This design was run with modified .lib files in place of the original ASAP7 PDK's. Gate delays, capacitances and power were changed (see the excerpt below), so these are not the results of the original ASAP7. The PDK's .lef, .gds and wire RC files are unchanged.

**src/rtl/data_mem_arb_if.sv**
```systemverilog
// Requester, arbiter and memory-port signals shared by data_mem_arb and its users.
// slave = the arbiter's view, master = the requesters/memory view.
interface data_mem_arb_if #(
  parameter int ADDR_W = 32,
  parameter int DATA_W = 32
);
  logic              i_a_req;
  logic              i_b_req;
  logic              i_a_write;
  logic              i_b_write;
  logic              i_a_en32;
  logic              i_b_en32;
  logic [ADDR_W-1:0] i_a_address;
  logic [ADDR_W-1:0] i_b_address;
  logic [DATA_W-1:0] i_a_data_in;
  logic [DATA_W-1:0] i_b_data_in;
  logic              i_b_lock;
  logic              o_a_gnt;
  logic              o_b_gnt;
  logic              o_a_done;
  logic              o_b_done;
  logic [DATA_W-1:0] o_a_rdata;
  logic [DATA_W-1:0] o_b_rdata;
  logic              o_busy;
  logic              o_mem_read;
  logic              o_mem_write;
  logic              o_mem_en32;
  logic [ADDR_W-1:0] o_mem_address;
  logic [DATA_W-1:0] o_mem_data_in;
  logic [DATA_W-1:0] i_mem_data_out;

  modport slave (
    input  i_a_req, i_b_req, i_a_write, i_b_write, i_a_en32, i_b_en32,
    input  i_a_address, i_b_address, i_a_data_in, i_b_data_in, i_b_lock,
    input  i_mem_data_out,
    output o_a_gnt, o_b_gnt, o_a_done, o_b_done, o_a_rdata, o_b_rdata, o_busy,
    output o_mem_read, o_mem_write, o_mem_en32, o_mem_address, o_mem_data_in
  );

  modport master (
    output i_a_req, i_b_req, i_a_write, i_b_write, i_a_en32, i_b_en32,
    output i_a_address, i_b_address, i_a_data_in, i_b_data_in, i_b_lock,
    output i_mem_data_out,
    input  o_a_gnt, o_b_gnt, o_a_done, o_b_done, o_a_rdata, o_b_rdata, o_busy,
    input  o_mem_read, o_mem_write, o_mem_en32, o_mem_address, o_mem_data_in
  );
endinterface

```
**src/rtl/data_mem_arb.sv**
```systemverilog
// Two-requester round-robin arbiter for a single-port data memory with B-side lock.
// One access per two cycles: ISSUE drives the memory command, RESP collects load data.
module data_mem_arb #(
  parameter int ADDR_W = 32,
  parameter int DATA_W = 32
) (
  input logic           clk,
  input logic           rst,
  data_mem_arb_if.slave bus
);
  localparam int HALF_W = DATA_W / 2;

  typedef enum logic [1:0] {IDLE, ISSUE, RESP} state_t;

  state_t            state;
  state_t            state_nxt;
  logic              last_b;
  logic              sel_b;
  logic              take;
  logic              cur_b;
  logic              cur_load;
  logic              win_write;
  logic              win_en32;
  logic [ADDR_W-1:0] win_addr;
  logic [DATA_W-1:0] win_data;

  function automatic logic [DATA_W-1:0] load_fmt(input logic [DATA_W-1:0] d,
                                                 input logic en32);
    logic [DATA_W-1:0] r;
    r = d;
    if (!en32) r[DATA_W-1:HALF_W] = '0;
    return r;
  endfunction

  // A tie goes to whoever was not served last, unless B is locked onto the memory.
  always_comb begin
    sel_b = bus.i_b_req;
    if (bus.i_a_req && bus.i_b_req) sel_b = last_b ? bus.i_b_lock : 1'b1;
    win_write = sel_b ? bus.i_b_write   : bus.i_a_write;
    win_en32  = sel_b ? bus.i_b_en32    : bus.i_a_en32;
    win_addr  = sel_b ? bus.i_b_address : bus.i_a_address;
    win_data  = sel_b ? bus.i_b_data_in : bus.i_a_data_in;
  end

  always_comb begin
    state_nxt = state;
    case (state)
      IDLE:    if (bus.i_a_req || bus.i_b_req) state_nxt = ISSUE;
      ISSUE:   state_nxt = RESP;
      RESP:    state_nxt = (bus.i_a_req || bus.i_b_req) ? ISSUE : IDLE;
      default: state_nxt = IDLE;
    endcase
    take = (state_nxt == ISSUE);
  end

  always_ff @(posedge clk or posedge rst) begin
    if (rst) state <= IDLE;
    else     state <= state_nxt;
  end

  assign bus.o_busy = (state != IDLE);

  always_ff @(posedge clk or posedge rst) begin
    if (rst) begin
      last_b            <= 1'b1;
      cur_b             <= 1'b0;
      cur_load          <= 1'b0;
      bus.o_a_gnt       <= 1'b0;
      bus.o_b_gnt       <= 1'b0;
      bus.o_a_done      <= 1'b0;
      bus.o_b_done      <= 1'b0;
      bus.o_a_rdata     <= '0;
      bus.o_b_rdata     <= '0;
      bus.o_mem_read    <= 1'b0;
      bus.o_mem_write   <= 1'b0;
      bus.o_mem_en32    <= 1'b0;
      bus.o_mem_address <= '0;
      bus.o_mem_data_in <= '0;
    end else begin
      bus.o_a_gnt  <= take && !sel_b;
      bus.o_b_gnt  <= take && sel_b;
      bus.o_a_done <= (state == RESP) && !cur_b;
      bus.o_b_done <= (state == RESP) && cur_b;
      if (take) begin
        last_b            <= sel_b;
        cur_b             <= sel_b;
        cur_load          <= !win_write;
        bus.o_mem_read    <= !win_write;
        bus.o_mem_write   <= win_write;
        bus.o_mem_en32    <= win_en32;
        bus.o_mem_address <= win_addr;
        bus.o_mem_data_in <= win_data;
      end else begin
        bus.o_mem_read  <= 1'b0;
        bus.o_mem_write <= 1'b0;
      end
      // Address/en32 stay held through RESP, so o_mem_en32 still describes this load.
      if (state == RESP && cur_load) begin
        if (cur_b) bus.o_b_rdata <= load_fmt(bus.i_mem_data_out, bus.o_mem_en32);
        else       bus.o_a_rdata <= load_fmt(bus.i_mem_data_out, bus.o_mem_en32);
      end
    end
  end
endmodule

```
**src/flat_wrapper.sv**
```systemverilog
// flat-port wrapper written by rule: the top's interface ports become plain ports
module data_mem_arb_flat 
#(
  parameter int ADDR_W = 32,
  parameter int DATA_W = 32
)
  (clk, rst, bus_i_a_req, bus_i_b_req, bus_i_a_write, bus_i_b_write, bus_i_a_en32, bus_i_b_en32, bus_i_a_address, bus_i_b_address, bus_i_a_data_in, bus_i_b_data_in, bus_i_b_lock, bus_i_mem_data_out, bus_o_a_gnt, bus_o_b_gnt, bus_o_a_done, bus_o_b_done, bus_o_a_rdata, bus_o_b_rdata, bus_o_busy, bus_o_mem_read, bus_o_mem_write, bus_o_mem_en32, bus_o_mem_address, bus_o_mem_data_in);
  data_mem_arb_if #(.ADDR_W(ADDR_W), .DATA_W(DATA_W)) bus_i ();
  input logic clk;
  input logic rst;
  input wire logic [$bits(bus_i.i_a_req)-1:0] bus_i_a_req;
  input wire logic [$bits(bus_i.i_b_req)-1:0] bus_i_b_req;
  input wire logic [$bits(bus_i.i_a_write)-1:0] bus_i_a_write;
  input wire logic [$bits(bus_i.i_b_write)-1:0] bus_i_b_write;
  input wire logic [$bits(bus_i.i_a_en32)-1:0] bus_i_a_en32;
  input wire logic [$bits(bus_i.i_b_en32)-1:0] bus_i_b_en32;
  input wire logic [$bits(bus_i.i_a_address)-1:0] bus_i_a_address;
  input wire logic [$bits(bus_i.i_b_address)-1:0] bus_i_b_address;
  input wire logic [$bits(bus_i.i_a_data_in)-1:0] bus_i_a_data_in;
  input wire logic [$bits(bus_i.i_b_data_in)-1:0] bus_i_b_data_in;
  input wire logic [$bits(bus_i.i_b_lock)-1:0] bus_i_b_lock;
  input wire logic [$bits(bus_i.i_mem_data_out)-1:0] bus_i_mem_data_out;
  output wire logic [$bits(bus_i.o_a_gnt)-1:0] bus_o_a_gnt;
  output wire logic [$bits(bus_i.o_b_gnt)-1:0] bus_o_b_gnt;
  output wire logic [$bits(bus_i.o_a_done)-1:0] bus_o_a_done;
  output wire logic [$bits(bus_i.o_b_done)-1:0] bus_o_b_done;
  output wire logic [$bits(bus_i.o_a_rdata)-1:0] bus_o_a_rdata;
  output wire logic [$bits(bus_i.o_b_rdata)-1:0] bus_o_b_rdata;
  output wire logic [$bits(bus_i.o_busy)-1:0] bus_o_busy;
  output wire logic [$bits(bus_i.o_mem_read)-1:0] bus_o_mem_read;
  output wire logic [$bits(bus_i.o_mem_write)-1:0] bus_o_mem_write;
  output wire logic [$bits(bus_i.o_mem_en32)-1:0] bus_o_mem_en32;
  output wire logic [$bits(bus_i.o_mem_address)-1:0] bus_o_mem_address;
  output wire logic [$bits(bus_i.o_mem_data_in)-1:0] bus_o_mem_data_in;
  assign bus_i.i_a_req = bus_i_a_req;
  assign bus_i.i_b_req = bus_i_b_req;
  assign bus_i.i_a_write = bus_i_a_write;
  assign bus_i.i_b_write = bus_i_b_write;
  assign bus_i.i_a_en32 = bus_i_a_en32;
  assign bus_i.i_b_en32 = bus_i_b_en32;
  assign bus_i.i_a_address = bus_i_a_address;
  assign bus_i.i_b_address = bus_i_b_address;
  assign bus_i.i_a_data_in = bus_i_a_data_in;
  assign bus_i.i_b_data_in = bus_i_b_data_in;
  assign bus_i.i_b_lock = bus_i_b_lock;
  assign bus_i.i_mem_data_out = bus_i_mem_data_out;
  assign bus_o_a_gnt = bus_i.o_a_gnt;
  assign bus_o_b_gnt = bus_i.o_b_gnt;
  assign bus_o_a_done = bus_i.o_a_done;
  assign bus_o_b_done = bus_i.o_b_done;
  assign bus_o_a_rdata = bus_i.o_a_rdata;
  assign bus_o_b_rdata = bus_i.o_b_rdata;
  assign bus_o_busy = bus_i.o_busy;
  assign bus_o_mem_read = bus_i.o_mem_read;
  assign bus_o_mem_write = bus_i.o_mem_write;
  assign bus_o_mem_en32 = bus_i.o_mem_en32;
  assign bus_o_mem_address = bus_i.o_mem_address;
  assign bus_o_mem_data_in = bus_i.o_mem_data_in;
  data_mem_arb #(.ADDR_W(ADDR_W), .DATA_W(DATA_W)) u_core (.clk(clk), .rst(rst), .bus(bus_i));
endmodule
```
**config.mk**
```make
export PLATFORM = asap7
export DESIGN_NAME = data_mem_arb_flat
export DESIGN_NICKNAME = d
export VERILOG_FILES = /design/src/rtl/data_mem_arb_if.sv /design/src/rtl/data_mem_arb.sv /design/src/flat_wrapper.sv
export SDC_FILE = /design/constraint.sdc
export NUM_CORES = 1
export LEC_CHECK = 0
export BC_NLDM_LIB_FILES = /design/modified/asap7sc7p5t_AO_RVT_FF_nldm_211120.lib /design/modified/asap7sc7p5t_INVBUF_RVT_FF_nldm_220122.lib /design/modified/asap7sc7p5t_OA_RVT_FF_nldm_211120.lib /design/modified/asap7sc7p5t_SIMPLE_RVT_FF_nldm_211120.lib /design/modified/asap7sc7p5t_SEQ_RVT_FF_nldm_220123.lib
export BUFFER_PORTS_ARGS = -buffer_cell BUFx2_ASAP7_75t_R
export CAP_MARGIN = 15
export CORE_MARGIN = 0.5
export CORE_UTILIZATION = 45
export CORNER = BC
export DETAILED_ROUTE_END_ITERATION = 8
export PLACE_DENSITY_LB_ADDON = 0.3
export SLEW_MARGIN = 20
export SYNTH_ARGS = -nofsm -noshare
export SYNTH_HDL_FRONTEND = slang
export SYNTH_SLANG_ARGS = --single-unit
```
**constraint.sdc**
```tcl
# times in ps, capacitances in fF
create_clock -name clk -period 595 [get_ports clk]
set_input_delay 59.5 -clock clk [delete_from_list [all_inputs] [get_ports clk]]
set_output_delay 59.5 -clock clk [all_outputs]
set_load 2 [all_outputs]
```
**asap7_excerpts/config.mk**
```make
# From asap7/config.mk (excerpt)
# A value set with ?= is a default, which the design's own settings replace.
export DONT_USE_CELLS          = *x1p*_ASAP7* *xp*_ASAP7*
export DONT_USE_CELLS          += SDF* ICG*
export IO_PLACER_H             ?= M4
export IO_PLACER_V             ?= M5
export MIN_ROUTING_LAYER       ?= M2
export MIN_CLK_ROUTING_LAYER   ?= M4
export MAX_ROUTING_LAYER       ?= M7
```
**asap7_excerpts/tech.lef**
```lef
# From asap7/lef/asap7_tech_1x_201209.lef (excerpt)
LAYER M2
  TYPE ROUTING ;
  DIRECTION HORIZONTAL ;
  WIDTH 0.018 ;
  PITCH 0.045 0.036 ;
END M2
LAYER M3
  TYPE ROUTING ;
  DIRECTION VERTICAL ;
  PITCH 0.036 ;
  WIDTH 0.018 ;
END M3
LAYER M4
  TYPE ROUTING ;
  DIRECTION HORIZONTAL ;
  PITCH 0.048 ;
  WIDTH 0.024 ;
END M4
LAYER M5
  TYPE ROUTING ;
  DIRECTION VERTICAL ;
  PITCH 0.048 ;
  WIDTH 0.024 ;
END M5
LAYER M6
  TYPE ROUTING ;
  DIRECTION HORIZONTAL ;
  PITCH 0.064 ;
  WIDTH 0.032 ;
END M6
LAYER M7
  TYPE ROUTING ;
  DIRECTION VERTICAL ;
  PITCH 0.064 ;
  WIDTH 0.032 ;
  TYPE ROUTING ;
  DIRECTION VERTICAL ;
END M7
# From asap7/lef/asap7sc7p5t_28_R_1x_220121a.lef (excerpt)
SITE asap7sc7p5t
  CLASS CORE ;
  SIZE 0.054 BY 0.270 ;
END asap7sc7p5t
```
**asap7_excerpts/setRC.tcl**
```tcl
# From asap7/setRC.tcl (excerpt)
# Resistance in kohm and capacitance in fF, per um of wire. Final timing uses extracted values instead.
set_layer_rc -layer M2 -resistance 4.62311E-02 -capacitance 1.84542E-01
set_layer_rc -layer M3 -resistance 3.63251E-02 -capacitance 1.53955E-01
set_layer_rc -layer M4 -resistance 2.03083E-02 -capacitance 1.89434E-01
set_layer_rc -layer M5 -resistance 1.93005E-02 -capacitance 1.71593E-01
set_layer_rc -layer M6 -resistance 1.18619E-02 -capacitance 1.76146E-01
set_layer_rc -layer M7 -resistance 1.25311E-02 -capacitance 1.47030E-01
set_wire_rc -signal -resistance 3.23151E-02 -capacitance 1.73323E-01
set_wire_rc -clock -resistance 5.13971E-02 -capacitance 1.44549E-01
```
**asap7_excerpts/modified/cells.lib**
```liberty
/* modified .lib: these are not the original PDK's values */
/* An excerpt, not the whole library; the values are the modified ones that the flow read. Cells:
   for some kinds of gate, the type with the most instances after synthesis (run 1). Some cells of
   the worst setup path after layout (run 1) are included. Some of that path's arcs have their delay
   table, with only the index points near the path's slews and loads. Of an arc's conditions, only
   those that set its delay on the path are kept. Further tables are examples, with their first few
   index points only. Units and nominal conditions, the same in each file, are given once.
   Everything else is left out. */
/* /design/modified/asap7sc7p5t_AO_RVT_FF_nldm_211120.lib (modified) */
library (asap7sc7p5t_AO_RVT_FF_nldm_211120) {
  delay_model : table_lookup;
  capacitive_load_unit (1,ff);
  leakage_power_unit : "1pW";
  time_unit : "1ps";
  voltage_unit : "1V";
  nom_voltage : 0.77;
  lu_table_template (delay_template_7x7_x1) {
    variable_1 : input_net_transition;
    variable_2 : total_output_net_capacitance;
  }
  cell (AO21x1_ASAP7_75t_R) {
    area : 0.08748;
    leakage_power () {
      value : 59.871;
    }
    pin (Y) {
      direction : output;
      function : "(A1 * A2) + (B)";
    }
    pin (A1) {
      direction : input;
      capacitance : 0.427806;
    }
    pin (A2) {
      direction : input;
      capacitance : 0.437579;
    }
    pin (B) {
      direction : input;
      capacitance : 0.437779;
    }
  }
  cell (AO21x2_ASAP7_75t_R) {
    area : 0.10206;
    pin (Y) {
      direction : output;
      function : "(A1 * A2) + (B)";
      timing () {
        related_pin : "B";
        timing_sense : positive_unate;
        timing_type : combinational;
        when : "(!A1 * A2)";
        cell_fall (delay_template_7x7_x1) {
          index_1 ("20, 40, 80");
          index_2 ("46.08, 92.16");
          values ( \
            "76.4393, 130.305", \
            "80.5682, 134.426", \
            "86.864, 140.738" \
          );
        }
      }
    }
    pin (A1) {
      direction : input;
      capacitance : 0.427548;
    }
    pin (A2) {
      direction : input;
      capacitance : 0.438535;
    }
    pin (B) {
      direction : input;
      capacitance : 0.43871;
    }
  }
}
/* /design/modified/asap7sc7p5t_INVBUF_RVT_FF_nldm_220122.lib (modified) */
library (asap7sc7p5t_INVBUF_RVT_FF_nldm_211120) {
  lu_table_template (delay_template_7x7_x1) {
    variable_1 : input_net_transition;
    variable_2 : total_output_net_capacitance;
  }
  power_lut_template (power_template_7x7_x1) {
    variable_1 : input_transition_time;
    variable_2 : total_output_net_capacitance;
  }
  cell (BUFx2_ASAP7_75t_R) {
    area : 0.0729;
    leakage_power () {
      value : 39.1404;
    }
    pin (Y) {
      direction : output;
      function : "A";
      timing () {
        related_pin : "A";
        timing_sense : positive_unate;
        timing_type : combinational;
        cell_rise (delay_template_7x7_x1) {
          index_1 ("5, 10, 20");
          index_2 ("1.44, 2.88, 5.76");
          values ( \
            "16.5546, 19.5381, 24.8285", \
            "18.5437, 21.5197, 26.8133", \
            "22.0689, 25.0263, 30.3065" \
          );
        }
      }
    }
    pin (A) {
      direction : input;
      capacitance : 0.525108;
    }
  }
  cell (INVx1_ASAP7_75t_R) {
    area : 0.04374;
    leakage_power () {
      value : 11.4157;
    }
    pin (Y) {
      direction : output;
      function : "!A";
      internal_power () {
        related_pin : "A";
        rise_power (power_template_7x7_x1) {
          index_1 ("5, 10");
          index_2 ("0.72, 1.44");
          values ( \
            "0.143625, 0.14792", \
            "0.138286, 0.140871" \
          );
        }
      }
    }
    pin (A) {
      direction : input;
      capacitance : 0.540136;
    }
  }
  cell (INVx3_ASAP7_75t_R) {
    area : 0.0729;
    pin (Y) {
      direction : output;
      function : "!A";
      timing () {
        related_pin : "A";
        timing_sense : negative_unate;
        timing_type : combinational;
        cell_fall (delay_template_7x7_x1) {
          index_1 ("80, 160, 320");
          index_2 ("1.44, 2.88, 5.76");
          values ( \
            "11.3606, 16.0904, 23.5392", \
            "13.3197, 19.6358, 29.4872", \
            "14.2818, 22.7787, 36.0004" \
          );
        }
      }
    }
    pin (A) {
      direction : input;
      capacitance : 1.54797;
    }
  }
}
/* /design/modified/asap7sc7p5t_OA_RVT_FF_nldm_211120.lib (modified) */
library (asap7sc7p5t_OA_RVT_FF_nldm_211120) {
  lu_table_template (delay_template_7x7_x1) {
    variable_1 : input_net_transition;
    variable_2 : total_output_net_capacitance;
  }
  cell (OA21x2_ASAP7_75t_R) {
    area : 0.10206;
    leakage_power () {
      value : 63.9322;
    }
    pin (Y) {
      direction : output;
      function : "(A1 * B) + (A2 * B)";
      timing () {
        related_pin : "A1";
        timing_sense : positive_unate;
        timing_type : combinational;
        cell_rise (delay_template_7x7_x1) {
          index_1 ("5, 10, 20");
          index_2 ("1.44, 2.88");
          values ( \
            "12.3085, 14.3", \
            "13.4586, 15.4506", \
            "15.6636, 17.6351" \
          );
        }
      }
    }
    pin (A1) {
      direction : input;
      capacitance : 0.469951;
    }
    pin (A2) {
      direction : input;
      capacitance : 0.492852;
    }
    pin (B) {
      direction : input;
      capacitance : 0.483604;
    }
  }
}
/* /design/modified/asap7sc7p5t_SIMPLE_RVT_FF_nldm_211120.lib (modified) */
library (asap7sc7p5t_SIMPLE_RVT_FF_nldm_250407) {
  lu_table_template (delay_template_7x7) {
    variable_1 : input_net_transition;
    variable_2 : total_output_net_capacitance;
  }
  power_lut_template (power_template_7x7) {
    variable_1 : input_transition_time;
    variable_2 : total_output_net_capacitance;
  }
  cell (AND2x2_ASAP7_75t_R) {
    area : 0.08748;
    cell_leakage_power : 63.0588;
    leakage_power () {
      value : 63.0588;
    }
    pin (Y) {
      direction : output;
      function : "(A * B)";
      timing () {
        related_pin : "A";
        timing_sense : positive_unate;
        timing_type : combinational;
        cell_rise (delay_template_7x7) {
          index_1 ("80, 160, 320");
          index_2 ("11.52, 23.04, 46.08");
          values ( \
            "30.3868, 42.5753, 66.698", \
            "33.7995, 45.9937, 70.0818", \
            "37.2865, 49.6472, 73.7505" \
          );
        }
      }
    }
    pin (A) {
      direction : input;
      capacitance : 0.559872;
    }
    pin (B) {
      direction : input;
      capacitance : 0.571241;
    }
  }
  cell (NAND2x1_ASAP7_75t_R) {
    area : 0.08748;
    cell_leakage_power : 26.2882;
    leakage_power () {
      value : 26.2882;
    }
    pin (Y) {
      direction : output;
      function : "(!A) + (!B)";
      timing () {
        related_pin : "A";
        timing_sense : negative_unate;
        timing_type : combinational;
        cell_rise (delay_template_7x7) {
          index_1 ("5, 10");
          index_2 ("0.72, 1.44");
          values ( \
            "5.58356, 7.02518", \
            "6.76367, 8.2139" \
          );
        }
      }
    }
    pin (A) {
      direction : input;
      capacitance : 0.895553;
    }
    pin (B) {
      direction : input;
      capacitance : 0.896856;
    }
  }
  cell (NOR2x1_ASAP7_75t_R) {
    area : 0.08748;
    cell_leakage_power : 17.4317;
    leakage_power () {
      value : 17.4317;
    }
    pin (Y) {
      direction : output;
      function : "(!A * !B)";
      timing () {
        related_pin : "A";
        timing_sense : negative_unate;
        timing_type : combinational;
        cell_rise (delay_template_7x7) {
          index_1 ("5, 10");
          index_2 ("0.72, 1.44");
          values ( \
            "5.01103, 6.40619", \
            "5.91112, 7.35081" \
          );
        }
      }
    }
    pin (A) {
      direction : input;
      capacitance : 1.13302;
    }
    pin (B) {
      direction : input;
      capacitance : 1.14836;
    }
  }
  cell (OR3x1_ASAP7_75t_R) {
    area : 0.08748;
    cell_leakage_power : 45.1402;
    leakage_power () {
      value : 45.1402;
    }
    pin (Y) {
      direction : output;
      function : "(A) + (B) + (C)";
      timing () {
        related_pin : "A";
        timing_sense : positive_unate;
        timing_type : combinational;
        cell_rise (delay_template_7x7) {
          index_1 ("5, 10");
          index_2 ("0.72, 1.44, 2.88");
          values ( \
            "9.98553, 12.0661, 15.9658", \
            "11.3922, 13.4754, 17.3826" \
          );
        }
      }
      internal_power () {
        related_pin : "C";
        rise_power (power_template_7x7) {
          index_1 ("5, 10");
          index_2 ("0.72, 1.44, 2.88");
          values ( \
            "0.402625, 0.4158, 0.426614", \
            "0.392601, 0.403078, 0.415488" \
          );
        }
      }
    }
    pin (A) {
      direction : input;
      capacitance : 0.516419;
    }
    pin (B) {
      direction : input;
      capacitance : 0.484418;
    }
    pin (C) {
      direction : input;
      capacitance : 0.510552;
    }
  }
  cell (TIEHIx1_ASAP7_75t_R) {
    area : 0.04374;
    cell_leakage_power : 0.328641;
    leakage_power () {
      value : 0.328641;
    }
    pin (H) {
      direction : output;
      function : "1";
    }
  }
}
/* /design/modified/asap7sc7p5t_SEQ_RVT_FF_nldm_220123.lib (modified) */
library (asap7sc7p5t_SEQ_RVT_FF_nldm_220123) {
  lu_table_template (delay_template_7x7) {
    variable_1 : input_net_transition;
    variable_2 : total_output_net_capacitance;
  }
  power_lut_template (passive_power_template_7x1) {
    variable_1 : input_transition_time;
  }
  cell (DFFASRHQNx1_ASAP7_75t_R) {
    area : 0.37908;
    leakage_power () {
      value : 72.455;
    }
    pin (QN) {
      direction : output;
      function : "IQN";
      timing () {
        related_pin : "CLK";
        timing_sense : non_unate;
        timing_type : rising_edge;
        cell_rise (delay_template_7x7) {
          index_1 ("5, 10, 20");
          index_2 ("11.52, 23.04");
          values ( \
            "73.8953, 105.295", \
            "75.4896, 106.822", \
            "78.2482, 109.581" \
          );
        }
      }
    }
    pin (CLK) {
      direction : input;
      capacitance : 0.437742;
      internal_power () {
        when : "(!D * !RESETN * !SETN * !QN)";
        rise_power (passive_power_template_7x1) {
          index_1 ("5, 10");
          values ( \
            "0.291015, 0.286804" \
          );
        }
      }
    }
    pin (D) {
      direction : input;
      capacitance : 0.542383;
    }
    pin (RESETN) {
      direction : input;
      capacitance : 0.698531;
    }
    pin (SETN) {
      direction : input;
      capacitance : 1.01308;
    }
    ff (IQN,IQNN) {
      clear : "!SETN";
      clocked_on : "CLK";
      next_state : "!D";
      preset : "!RESETN";
    }
  }
}
```
# results with the modified .lib
# == After elaboration in Yosys (flattened, before gate mapping) ==
# Index checks and enable logic that the tools add are counted.
# W data, S select, Z words.
# classes
eq_ne,3
muxes,12
bitwise,1
reduce_logical,14
# op_table
operator,n
$mux W32,2
$mux W16,1
$mux W1,7
$logic_and A1 B1 Y1,6
$pmux W2 S3,1
$eq A2 B1 Y1 const B,2
$reduce_and A2 Y1,2
$logic_not A1 Y1,3
$eq A2 B2 Y1 const B,1
$logic_not A2 Y1,1
$mux W2,1
$reduce_bool A2 Y1,1
$logic_or A1 B1 Y1,1
$not A1 Y1,1
# totals
ff_bits,140
input_bits,169

# == Logic depth before layout (Yosys ltp) ==
# Gate-level depths: netlist (run 1).
# logic_depth
ltp_word,5
ltp_mapped,8

# == Least setup slack after synthesis (run 1) ==
# OpenSTA, ideal clock, no wires.
# synth_path
kind,reg-to-reg
start,register u_core.state[0]
end,"register, netlist name u_core.bus.o_b_rdata[14]"
arrival_time_ps,177.4
required_time_ps,580.2
setup_slack_ps,402.7
stages_incl_launch_ff,8
synth_period_minus_slack_ps,192.3
path_cell_list,DFFASRHQNx1 > BUFx6f > INVx3 > OR4x1 > BUFx2 > BUFx2 > NAND2x1 > OA21x2
# synth_via
elab_chain_cells,3
# synth_lines
element,line_no,source
start: declaration,data_mem_arb.sv:15,state_t state;
start signal: assignment,data_mem_arb.sv:58,else state <= state_nxt;
$eq A2 B2 Y1,data_mem_arb.sv:98,if (state == RESP && cur_load) begin
$logic_and A1 B1 Y1,data_mem_arb.sv:98,
$reduce_and A2 Y1 (no line),-,
# No other way between the ends.
# A chain may end at the register's enable or synchronous reset.

# == Worst setup path in the final report (run 1) ==
# layout_path
start,register u_core.state[0]
end,"register, netlist name u_core.bus.o_mem_data_in[5]"
# layout_via
elab_chain_cells,3
elab_cells_between_ends,6
# layout_lines
element,line_no,source
$eq A2 B2 Y1 (tied with other cells),data_mem_arb.sv:47,case (state)
$pmux W2 S3 (*),data_mem_arb.sv:47,
$eq A2 B1 Y1 (*),data_mem_arb.sv:53,take = (state_nxt == ISSUE);
# Every way passes the cells marked *; elsewhere a longest branch is shown, timed or not.

# == Cells and area after synthesis (run 1), for the excerpt's cell types ==
# synth_cells_by_type
cell,n,total_area_um2
INVx1,143,6.255
DFFASRHQNx1,140,53.071
OR3x1,68,5.949
AO21x1,50,4.374
OA21x2,49,5.001
AND2x2,37,3.237
BUFx2,35,2.552
NAND2x1,33,2.887
AO21x2,1,0.102
NOR2x1,1,0.087
INVx3,1,0.073
TIEHIx1,1,0.044
types not in the excerpt (13),135,16.125
total,694,99.756

# == Slew, load and delay along the final worst setup path (run 1) ==
# Loads are pin plus wire capacitance. Wire resistance can move a delay away from a plain table lookup.
# layout_path_start
kind,reg-to-reg
launch_clock_arrival_ps,76.5
# layout_path_arcs
cell,pins,edges,input_wire_delay_ps,in_slew_ps,load_fF,cell_delay_ps,out_arrival_ps
DFFASRHQNx1,CLK -> QN,rise -> rise,0.0,13.9,23.00,104.6,181.1
INVx3,A -> Y,rise -> fall,1.9,154.7,2.36,17.1,200.0
AO21x2,B -> Y,fall -> fall,0.1,30.0,59.36,85.4,285.5
INVx2,A -> Y,fall -> rise,5.0,169.1,24.46,99.9,390.4
AND2x2,A -> Y,rise -> rise,1.7,142.6,19.45,37.3,429.4
AO21x1,A2 -> Y,rise -> rise,9.1,60.4,0.80,21.0,459.5
# layout_path_end
arrival_time_ps,459.5
required_time_ps,657.4
setup_slack_ps,197.9

# results with the modified .lib
==> results of run 1 <==
[worst max-delay path, cell delays in order, from the launching register on]
cell         delay (ps)
DFFASRHQNx1         105
INVx3                17
AO21x2               85
INVx2               100
AND2x2               37
AO21x1               21
[registers in the layout (all words and copies together) (netlist names)]
register,count
u_core.bus.o_a_done,1
u_core.bus.o_b_gnt,1
u_core.bus.o_mem_en32,1
u_core.state,2
u_core.bus.o_a_gnt,1
u_core.last_b,1
u_core.cur_b,1
u_core.bus.o_mem_address,32
u_core.bus.o_a_rdata,32
u_core.cur_load,1
u_core.bus.o_mem_write,1
u_core.bus.o_b_rdata,32
u_core.bus.o_mem_read,1
u_core.bus.o_b_done,1
u_core.bus.o_mem_data_in,32
[layer usage]
| layer | track usage | vias up | routed length [microns] |
|---|---|---|---|
| M1 | - | 2953 | - |
| M2 | 0.243 | 4064 | 776 |
| M3 | 0.207 | 629 | 1030 |
| M4 | 0.0461 | 168 | 304 |
| M5 | 0.0409 | 0 | 138 |
| M6 | 0 | 0 | 0 |
| M7 | 0 | - | 0 |
[per-stage QoR]
stage | hold slack (ps) | total power (uW) | setup WS [ps] | area (sq um)
CTS | 0.734 | 1390 | 195 | 133
finish | 4.66 | 1380 | 198 | 133
global route | 0.0345 | 1430 | 176 | 133
detailed placement | 41.2 | 1040 | 196 | 123
floorplan | 37.6 | 905 | 141 | 106
global placement | 40.4 | 1030 | 201 | 123
[power by group]
| group | switching, uW | total, uW | internal (uW) | leakage, uW |
|---|---|---|---|---|
| sequential | 49.9 | 484 | 435 | 0.00626 |
| clock | 135 | 342 | 207 | 0.00211 |
| combinational | 243 | 554 | 311 | 0.0219 |
| total | 428 | 1380 | 953 | 0.0303 |
[worst min path at each step]
stage,end,cells after the start,slack (ps),start
after floorplan,u_core.cur_load$_DFFE_PP0P_,1,38,u_core.cur_load$_DFFE_PP0P_
after global placement,u_core.cur_load$_DFFE_PP0P_,1,40,u_core.cur_load$_DFFE_PP0P_
after detailed placement,u_core.cur_load$_DFFE_PP0P_,1,41,u_core.cur_load$_DFFE_PP0P_
after CTS,u_core.bus.o_mem_read$_DFF_PP0_,3,0.7,bus_i_b_write
after global routing,u_core.bus.o_b_rdata[24]$_DFFE_PP0P_,3,0.03,bus_i_mem_data_out[24]
final,u_core.bus.o_b_rdata[24]$_DFFE_PP0P_,3,5,bus_i_mem_data_out[24]
[logic make-up (layout without fill, tap and decap cells)]
group,after synthesis,in the layout,share of synthesized area
compound gates,168,168,0.177
buf+inv,225,540,0.150
flops,140,140,0.532
other cells,1,140,0.000438
simple gates,160,160,0.141
[cell type report]
class / instances / area [sq um]
Clock buffer: 21 / 4.30
Clock inverter: 10 / 1.15
Fill cell: 1209 / 82.7
Inverter: 145 / 6.42
Multi-Input combinational cell: 328 / 31.7
Sequential cell: 140 / 53.1
Tap cell: 108 / 3.15
Tie cell: 140 / 6.12
Timing Repair Buffer: 364 / 27.1
[cells in the final DEF, fill, tap and decap left out, drive strengths merged]
| master | instances |
|---|---|
| OR2 | 16 |
| BUF | 385 |
| AND3 | 2 |
| CKINVDC | 1 |
| NOR2 | 1 |
| OAI22 | 1 |
| AO32 | 31 |
| OA21 | 49 |
| OA211 | 34 |
| AND4 | 1 |
| OA31 | 1 |
| AO31 | 1 |
| AND2 | 37 |
| OR4 | 2 |
| NAND2 | 33 |
| TIEHI | 140 |
| AO21 | 51 |
| INV | 154 |
| DFFASRHQN | 140 |
| OR3 | 68 |
==> out/qor.yml, run 1 <==
run_status:
  outcome: "completed"
yosys:
  synth_ff_type: "DFFASRHQNx1"
  yosysSeqAreaShare: 0.532
  synth_cells: 694
  synth_cell_types: 25
  synth_area_leaders: "DFFASRHQNx1 53%, INVx1 6.3%, OR3x1 6.0%, OA21x2 5.0%, AO21x1 4.4%"
  yosys_warnings: 1
  synth.ff_latch_count: 140
  synth_most_common_cell: "INVx1"
  synthArstFlopShare: 1.00
  avgSynthCellArea_sq_um: 0.144
  ys_top_cells_by_count: "143 x INVx1, 140 x DFFASRHQNx1, 68 x OR3x1"
  yosys.area.top_type_share: 0.532
  synth_area_sq_um: 99.8
  yosysTopAreaCell: "DFFASRHQNx1"
worst_setup_path:
  worstRegToRegCells: 5
  worst-path-max-fanout: 103
  r2r-start: "u_core.state[0]$_DFF_PP0_"
  worstSetupStartpoint: "u_core.state[0]$_DFF_PP0_"
  cp-endpoint: "u_core.bus.o_mem_data_in[5]$_DFFE_PP0P_"
  worstPathArrival_ps: 460
  startpoint_type: "register"
  cp-end-kind: "register"
  crit_required_ps: 657
  critPathKind: "reg2reg"
  r2r_setup_slack_ps: 198
  worstReg2RegEnd: "u_core.bus.o_mem_data_in[5]$_DFFE_PP0P_"
clock_network:
  cts_tree: "done"
  clkSlewWorstSetupHoldPaths_ps: 15
  cts_sinks: 140
  cts_setup_buffers: 0
  clockBufferDepth: 2
  cts-root-buf: "BUFx4"
  cts-hold-fix-buffers: 49
  numCtsBuffers: 17
  cts_max_level: 4
  clock_latency_ps: 77
  cts_resized: 0
route:
  drtPass1Iterations: 4
  drt_iter0_drc: 151
  ant_nets: 0
  vias: 7814
  drc_errors: 0
  wl_microns: 2250
  via_per_inst: 6.22
  wire_per_inst_microns: 1.79
place:
  finalWeightedCongestion: 0.553
  dp.cells: 1169
  hpwl_microns: 1580
  port_buffers: 304
floorplanning:
  initial_core_util: 0.462
  io_pins: 305
  die_h_microns: 15.9
  placementRows: 54
  core_sq_um: 216
  die_area_sq_um: 252
  die_w_microns: 15.9
global_routing:
  grt_pass1_wl_microns: 3480
  grtUsageTotal: 0.108
  grt_max_degree: 104
  overflow: 0
  grt_pass1_vias: 7516
sta:
  tightest_slew_ps: 203
  skew_ps: 3.89
  post-route-min-period_ps: 397
  period_share: 0.667
  setup_viol: 0
  max_freq_mhz: 2520
  final_max_slew_viol_count: 0
  fin_setup_tns_ps: 0
  slew-limit-headroom: 0.367
  finalHoldViolations: 0
  rsz0062_at_grt: "false"
finish:
  layout-drive-gt1-share: 0.468
  syn2layout_area_growth_pct: 33.4
  nNetsFinal: 1305
  diodes: 0
  final_util: 0.617
  final_cell_count_no_fill: 1256
power_and_ir_drop:
  ir_worst_vdd_v: 0.00291
  pwr_density_cell_nw_per_um2: 10400
  p_leak_uw: 0.0303
job:
  max-cap-violations: 0
min_path:
  hold_class: "in2reg"
(Power assumes the default switching activity.)
==> run 2: changes to the inputs <==
- ABC_AREA: default -> 1
- clock period: 595 -> 337 ps (I/O delays scaled with it)
# results with the modified .lib
==> run 2 against run 1 <==
Net effect:
- clock-buffer cell count shrank 1
- combinational power grew 130%
- die area grew 13%
- final area grew 37%
- sequential cell count is the same
- area after synthesis grew 14%
- sequential power grew 68%
- first-iteration DRC count shrank 9.9%
- cell count grew 45%
- register-to-register slack lost 130 ps
- sequential share of layout area shrank 11 points
- synthesized cell count grew 12%
- critical path type unchanged
==> out/qor.yml, run 2 <==
yosys:
  synth_most_common_cell: "INVx1"
  synth_area_leaders: "DFFASRHQNx1 47%, OAI21x1 14%, NAND3x1 13%, NAND2x1 12%, INVx1 6.0%"
  synth_area_sq_um: 114  # +14%
  avgSynthCellArea_sq_um: 0.146  # +1.8%
  yosys_warnings: 1  # unchanged
  yosysSeqAreaShare: 0.467  # -0.0646
  synth_cells: 776  # +12%
  yosys.area.top_type_share: 0.467  # -0.0646
  synth_ff_type: "DFFASRHQNx1"
  yosysTopAreaCell: "DFFASRHQNx1"
  synthArstFlopShare: 1.00  # unchanged
  synth_cell_types: 17  # -32%
  synth.ff_latch_count: 140  # unchanged
  ys_top_cells_by_count: "157 x INVx1, 153 x NAND2x1, 140 x DFFASRHQNx1"
sta:
  post-route-min-period_ps: 271  # -126 ps
  slew-limit-headroom: 0.366  # -0.000739
  finalHoldViolations: 0  # unchanged
  final_max_slew_viol_count: 0  # unchanged
  fin_setup_tns_ps: 0  # unchanged
  tightest_slew_ps: 203  # +0.237 ps
  skew_ps: 4.56  # +0.671 ps
  max_freq_mhz: 3690  # +46%
  setup_ws_ps: 65.8  # -132 ps
  rsz0062_at_grt: "false"
  period_share: 0.805  # +0.137
  setup_viol: 0  # unchanged
power_and_ir_drop:
  p_switching_uw: 974  # +130%
  p_sw_frac: 0.365  # +0.0557
  ir_worst_vdd_v: 0.00633  # +120%
  p_int_uw: 1690  # +77%
  clkPwrFrac: 0.213  # -0.035
  p_comb_frac: 0.482  # +0.081
  pwr-share-seq: 0.306  # -0.045
  pwr_density_cell_nw_per_um2: 14600  # +41%
  p_leak_uw: 0.0374  # +24%
global_routing:
  grt_pass1_wl_microns: 4260  # +23%
  grt_pass1_vias: 9276  # +23%
  grtUsageTotal: 0.115  # +0.00724
  grt_max_degree: 72  # -31%
  overflow: 0  # unchanged
clock_network:
  clockBufferDepth: 2  # unchanged
  clkSlewWorstSetupHoldPaths_ps: 15  # about the same
  numCtsBuffers: 17  # unchanged
  cts_setup_buffers: 0  # unchanged
  cts_max_level: 4  # unchanged
  cts-root-buf: "BUFx4"
  cts_tree: "done"
  clock_latency_ps: 78  # about the same
  cts_sinks: 140  # unchanged
worst_setup_path:
  crit_required_ps: 401  # -256 ps
  path_buf_inv: 4  # +2
  critPathKind: "reg2reg"
  worstPathCellList: "INVx1 -> NAND2x1 -> OAI21x1 -> BUFx6f -> NOR2x1 -> BUFx2 -> OAI21x1 -> BUFx2"
  worstPathArrival_ps: 336  # -124 ps
  startpoint_type: "register"
  slowest_stage: "DFFASRHQNx1"
  worst-path-max-fanout: 23  # -78%
  path_delay_family: "buffers and inverters"
  slowest_delay_ps: 51  # -53 ps
  cp-end-kind: "register"
route:
  vias: 10700  # +37%
  ant_nets: 0  # unchanged
  wl_microns: 3170  # +41%
  drt-m2-wl_microns: 990  # +28%
  drc_errors: 0  # unchanged
  drt_iter0_drc: 136  # -9.9%
  drtPass1Iterations: 6  # +2
  wl_m3_microns: 1640  # +60%
  routed-wl-m4_microns: 388  # +28%
  wire_per_inst_microns: 1.74  # -2.8%
  via_per_inst: 5.88  # -5.5%
finish:
  fin_area_sq_um: 182  # +37%
  layout-drive-gt1-share: 0.494  # +0.0267
  layout_common_cells: "796 x BUFx2, 156 x INVx1, 153 x NAND2x1"
  syn2layout_area_growth_pct: 60.5
  nNetsFinal: 1864  # +43%
  multi_input_area_sq_um: 48.4  # +53%
  mostFrequentLayoutCell: "BUFx2"
  diodes: 0  # unchanged
  regArea_sq_um: 53.1  # unchanged
  nFillCells: 1024  # -15%
place:
  finalWeightedCongestion: 0.560  # +1.3%
  placed_cell_area_sq_um: 142  # +15%
  port_buffers: 304  # unchanged
  hpwl_microns: 1710  # +8.2%
  post-place-ws_ps: 122  # -73.5 ps
floorplanning:
  die_w_microns: 16.9  # +6.3%
  io_pins: 305  # unchanged
  core_sq_um: 248  # +15%
  initial_core_util: 0.458  # -0.00414
  die_area_sq_um: 285  # +13%
  placementRows: 58  # +7.4%
  die_h_microns: 16.9  # +6.3%
min_path:
  hold_class: "in2reg"
run_status:
  outcome: "completed"
job:
  max-cap-violations: 0  # unchanged
## run 2: cell types whose count changed after synthesis, sizes merged, moves of 34 or more
cell,delta
NAND3,+93
NOR2,+38
AO21,-51
AND2,-37
NAND2,+122
OA21,-49
OA211,-34
OAI21,+138
OR3,-68
## run 2: kinds of logic after synthesis
kind of cell,after synthesis,synth area share
AO/OA/AOI/OAI,139,0.143
AND/OR/NAND/NOR,289,0.283
flip-flops,140,0.467
buffers and inverters,207,0.106
other,1,0.000385
## run 2: repair_timing
item	4_1_cts	5_1_grt
resized for setup	0	0
endpoints found under the hold margin	166	151
hold buffers	268	224
## run 2: power by group through the flow
stage	Sequential, uW	Clock [uW]	Combinational (uW)
2_1_floorplan	822	0	759
3_3_place_gp	823	0	1080
3_5_place_dp	826	0	1090
4_1_cts	813	571	1210
5_1_grt	824	592	1340
6_report	815	567	1280
## run 2: metal layers
metal	share of wire	vias to the layer above	track usage
M1	-	4060	-
M2	0.31	5548	0.258
M3	0.52	900	0.234
M4	0.12	203	0.0432
M5	0.047	0	0.0323
M6	0	0	0
M7	0	-	0
## run 2: final timing paths
path                                           start                                       end  slack [ps]  depth (start not counted)
setup / recovery           u_core.last_b$_DFFE_PP1P_   u_core.bus.o_mem_address[8]$_DFFE_PP0P_          66                          8
hold reg to reg             u_core.cur_b$_DFFE_PP0P_                  u_core.cur_b$_DFFE_PP0P_          38                          1
setup reg to reg           u_core.last_b$_DFFE_PP1P_   u_core.bus.o_mem_address[8]$_DFFE_PP0P_          66                          8
min in group asynchronous                        rst      u_core.bus.o_a_rdata[15]$_DFFE_PP0P_           6                          4
hold / removal                 bus_i_mem_data_out[7]       u_core.bus.o_a_rdata[7]$_DFFE_PP0P_           3                          5
max in group asynchronous                        rst  u_core.bus.o_mem_address[29]$_DFFE_PP0P_         228                          5
## run 2: final cells by class
class,instances,area share
Timing Repair Buffer,809,0.327
Sequential cell,140,0.291
Multi-Input combinational cell,428,0.265
Inverter,159,0.0387
Tie cell,140,0.0336
Clock buffer,20,0.0217
Tap cell,116,0.0186
Clock inverter,9,0.00432
## run 2: worst min-delay path, delay by kind of cell
kind | cells | cell delay, ps
buffers and inverters | 4 | 56
AOI/OAI and AO/OA | 1 | 5
## run 2: through the flow
step	instances	hold WS, ps	util	total power [uW]
3_5_place_dp	1300	38.7	0.572	1910
3_3_place_gp	1300	38.0	0.572	1910
4_1_cts	1597	-32.5	0.670	2590
6_report	1821	3.37	0.736	2670
5_1_grt	1821	-0.114	0.736	2760
2_1_floorplan	915	32.3	-	1580
==> run 3: changes to the inputs <==
- clock period: 337 -> 272 ps (I/O delays scaled with it)
# results with the modified .lib
==> run 3 against run 2 <==
Net effect:
- combinational power is 26% higher
- largest cell class unchanged
- sequential share of layout area is 0.33 points lower
- clock skew is 0.51 ps higher
==> out/qor.yml, run 3 (same netlist as run 2, synthesis figures left out) <==
floorplanning:
  die_w_microns: 16.9  # unchanged
  io_pins: 305  # unchanged
  initial_core_util: 0.458  # unchanged
  die_h_microns: 16.9  # unchanged
  core_sq_um: 248  # unchanged
  placementRows: 58  # unchanged
  die_area_sq_um: 285  # unchanged
global_routing:
  grt_pass1_wl_microns: 4370  # +2.6%
  grtUsageTotal: 0.118  # +0.00315
  grt_max_degree: 72  # unchanged
  overflow: 0  # unchanged
  grt_pass1_vias: 9426  # +1.6%
route:
  wl_microns: 3330  # +5.2%
  via_per_inst: 5.97  # +1.5%
  drc_errors: 0  # unchanged
  drt-m2-wl_microns: 1020  # +3.2%
  wire_per_inst_microns: 1.81  # +4.2%
  drt_iter0_drc: 189  # +39%
  vias: 11000  # +2.5%
  routed-wl-m4_microns: 397  # +2.3%
  wl_m3_microns: 1770  # +7.7%
  ant_nets: 0  # unchanged
  drtPass1Iterations: 4  # -2
sta:
  final_max_slew_viol_count: 0  # unchanged
  period_share: 0.911  # +0.106
  fin_setup_tns_ps: 0  # unchanged
  post-route-min-period_ps: 248  # -23.5 ps
  setup_viol: 0  # unchanged
  tightest_slew_ps: 146  # -57.1 ps
  setup_ws_ps: 24.3  # -41.5 ps
  slew-limit-headroom: 0.545  # +0.179
  rsz0062_at_grt: "false"
  finalHoldViolations: 0  # unchanged
  skew_ps: 5.07  # +0.514 ps
  max_freq_mhz: 4040  # +9.5%
power_and_ir_drop:
  p_leak_uw: 0.0384  # +2.6%
  ir_worst_vdd_v: 0.00869  # +37%
  p_sw_frac: 0.370  # +0.00473
  pwr-share-seq: 0.303  # -0.003
  pwr_density_cell_nw_per_um2: 18100  # +24%
  clkPwrFrac: 0.214  # about the same
  p_comb_frac: 0.483  # about the same
  p_int_uw: 2100  # +24%
  p_switching_uw: 1230  # +27%
finish:
  layout_common_cells: "804 x BUFx2, 156 x INVx1, 153 x NAND2x1"
  syn2layout_area_growth_pct: 62.4
  mostFrequentLayoutCell: "BUFx2"
  nNetsFinal: 1880  # +0.86%
  layout-drive-gt1-share: 0.500  # +0.00528
  diodes: 0  # unchanged
clock_network:
  clockBufferDepth: 2  # unchanged
  clkSlewWorstSetupHoldPaths_ps: 16  # about the same
  numCtsBuffers: 17  # unchanged
  cts_tree: "done"
  clock_latency_ps: 79  # about the same
  cts-root-buf: "BUFx4"
  cts_sinks: 140  # unchanged
  cts_max_level: 4  # unchanged
job:
  max-cap-violations: 0  # unchanged
worst_setup_path:
  worstRegToRegCells: 8  # unchanged
  worstReg2RegEnd: "u_core.bus.o_mem_data_in[27]$_DFFE_PP0P_"
  worstPathArrival_ps: 311  # -24 ps
  startpoint_type: "register"
  critPathKind: "reg2reg"
  worstSetupStartpoint: "u_core.state[0]$_DFF_PP0_"
  cp-endpoint: "u_core.bus.o_mem_data_in[27]$_DFFE_PP0P_"
  crit_required_ps: 336  # -66 ps
  worst-path-max-fanout: 35  # +52%
  r2r_setup_slack_ps: 24  # -42 ps
  r2r-start: "u_core.state[0]$_DFF_PP0_"
  cp-end-kind: "register"
place:
  port_buffers: 304  # unchanged
  finalWeightedCongestion: 0.559  # -0.12%
  post-place-ws_ps: 81.4  # -41.1 ps
  hpwl_microns: 1770  # +3.7%
min_path:
  hold_class: "in2reg"
run_status:
  outcome: "completed"
-- run 3: worst min-delay path by stage --
| stage | start | to | slack, ps | cells past startpoint |
|---|---|---|---|---|
| after floorplan | bus_i_b_address[10] | u_core.bus.o_mem_address[10]$_DFFE_PP0P_ | 26 | 2 |
| after global placement | u_core.cur_b$_DFFE_PP0P_ | u_core.cur_b$_DFFE_PP0P_ | 39 | 1 |
| after detailed placement | u_core.cur_b$_DFFE_PP0P_ | u_core.cur_b$_DFFE_PP0P_ | 39 | 1 |
| after CTS | bus_i_mem_data_out[30] | u_core.bus.o_b_rdata[30]$_DFFE_PP0P_ | -40 | 3 |
| after global routing | bus_i_mem_data_out[1] | u_core.bus.o_b_rdata[1]$_DFFE_PP0P_ | 4 | 6 |
| final | bus_i_a_address[10] | u_core.bus.o_mem_address[10]$_DFFE_PP0P_ | 7 | 6 |
-- run 3: repair_timing --
| action | in CTS | in global routing |
|---|---|---|
| endpoints found under the hold margin | 176 | 163 |
| hold buffers | 269 | 230 |
| setup buffers | 0 | 0 |
| resized for setup | 0 | 0 |
-- run 3: per-layer routing --
metal | global-route usage | share of wire | vias to the layer above
M7 | 0 | 0 | -
M6 | 0 | 0 | 0
M5 | 0.0303 | 0.043 | 0
M4 | 0.0450 | 0.12 | 197
M3 | 0.240 | 0.53 | 889
M2 | 0.267 | 0.31 | 5795
M1 | - | - | 4094
-- run 3: per-stage QoR --
| stage | std cells | utilization | power, uW | cell area (sq um) | hold WS [ps] |
|---|---|---|---|---|---|
| after floorplan | 915 | - | 1960 | 120 | 25.8 |
| after global placement | 1309 | 0.577 | 2370 | 143 | 38.6 |
| after detailed placement | 1309 | 0.577 | 2380 | 143 | 38.9 |
| after CTS | 1609 | 0.676 | 3230 | 168 | -39.8 |
| after global routing | 1839 | 0.744 | 3440 | 184 | 3.53 |
| final | 1839 | 0.744 | 3330 | 184 | 6.92 |
-- run 3: critical path, cell delays in order (launching register included) --
cell and delay (ps):
DFFASRHQNx1 57, OAI21x1 13, BUFx2 24, INVx5 27
BUFx6f 39, NAND3x1 7, BUFx2 23, NAND3x1 7
BUFx2 18
-- run 3: power groups by stage --
stage / clock (uW) / combinational (uW) / sequential, uW
5_1_grt: 740 / 1680 / 1020
4_1_cts: 718 / 1500 / 1010
3_3_place_gp: 0 / 1350 / 1020
3_5_place_dp: 0 / 1360 / 1020
2_1_floorplan: 0 / 940 / 1020
6_report: 713 / 1610 / 1010
-- run 3: cell type report --
| cell class | instances | area [sq um] |
|---|---|---|
| fillers | 1010 | 63.4 |
| repair buffers | 825 | 61.2 |
| flip-flops and latches | 140 | 53.1 |
| multi-input cells | 428 | 48.4 |
| inverters | 159 | 7.06 |
| tie cells | 140 | 6.12 |
| clock buffers | 20 | 3.85 |
| well taps | 116 | 3.38 |
| clock inverters | 11 | 1.25 |
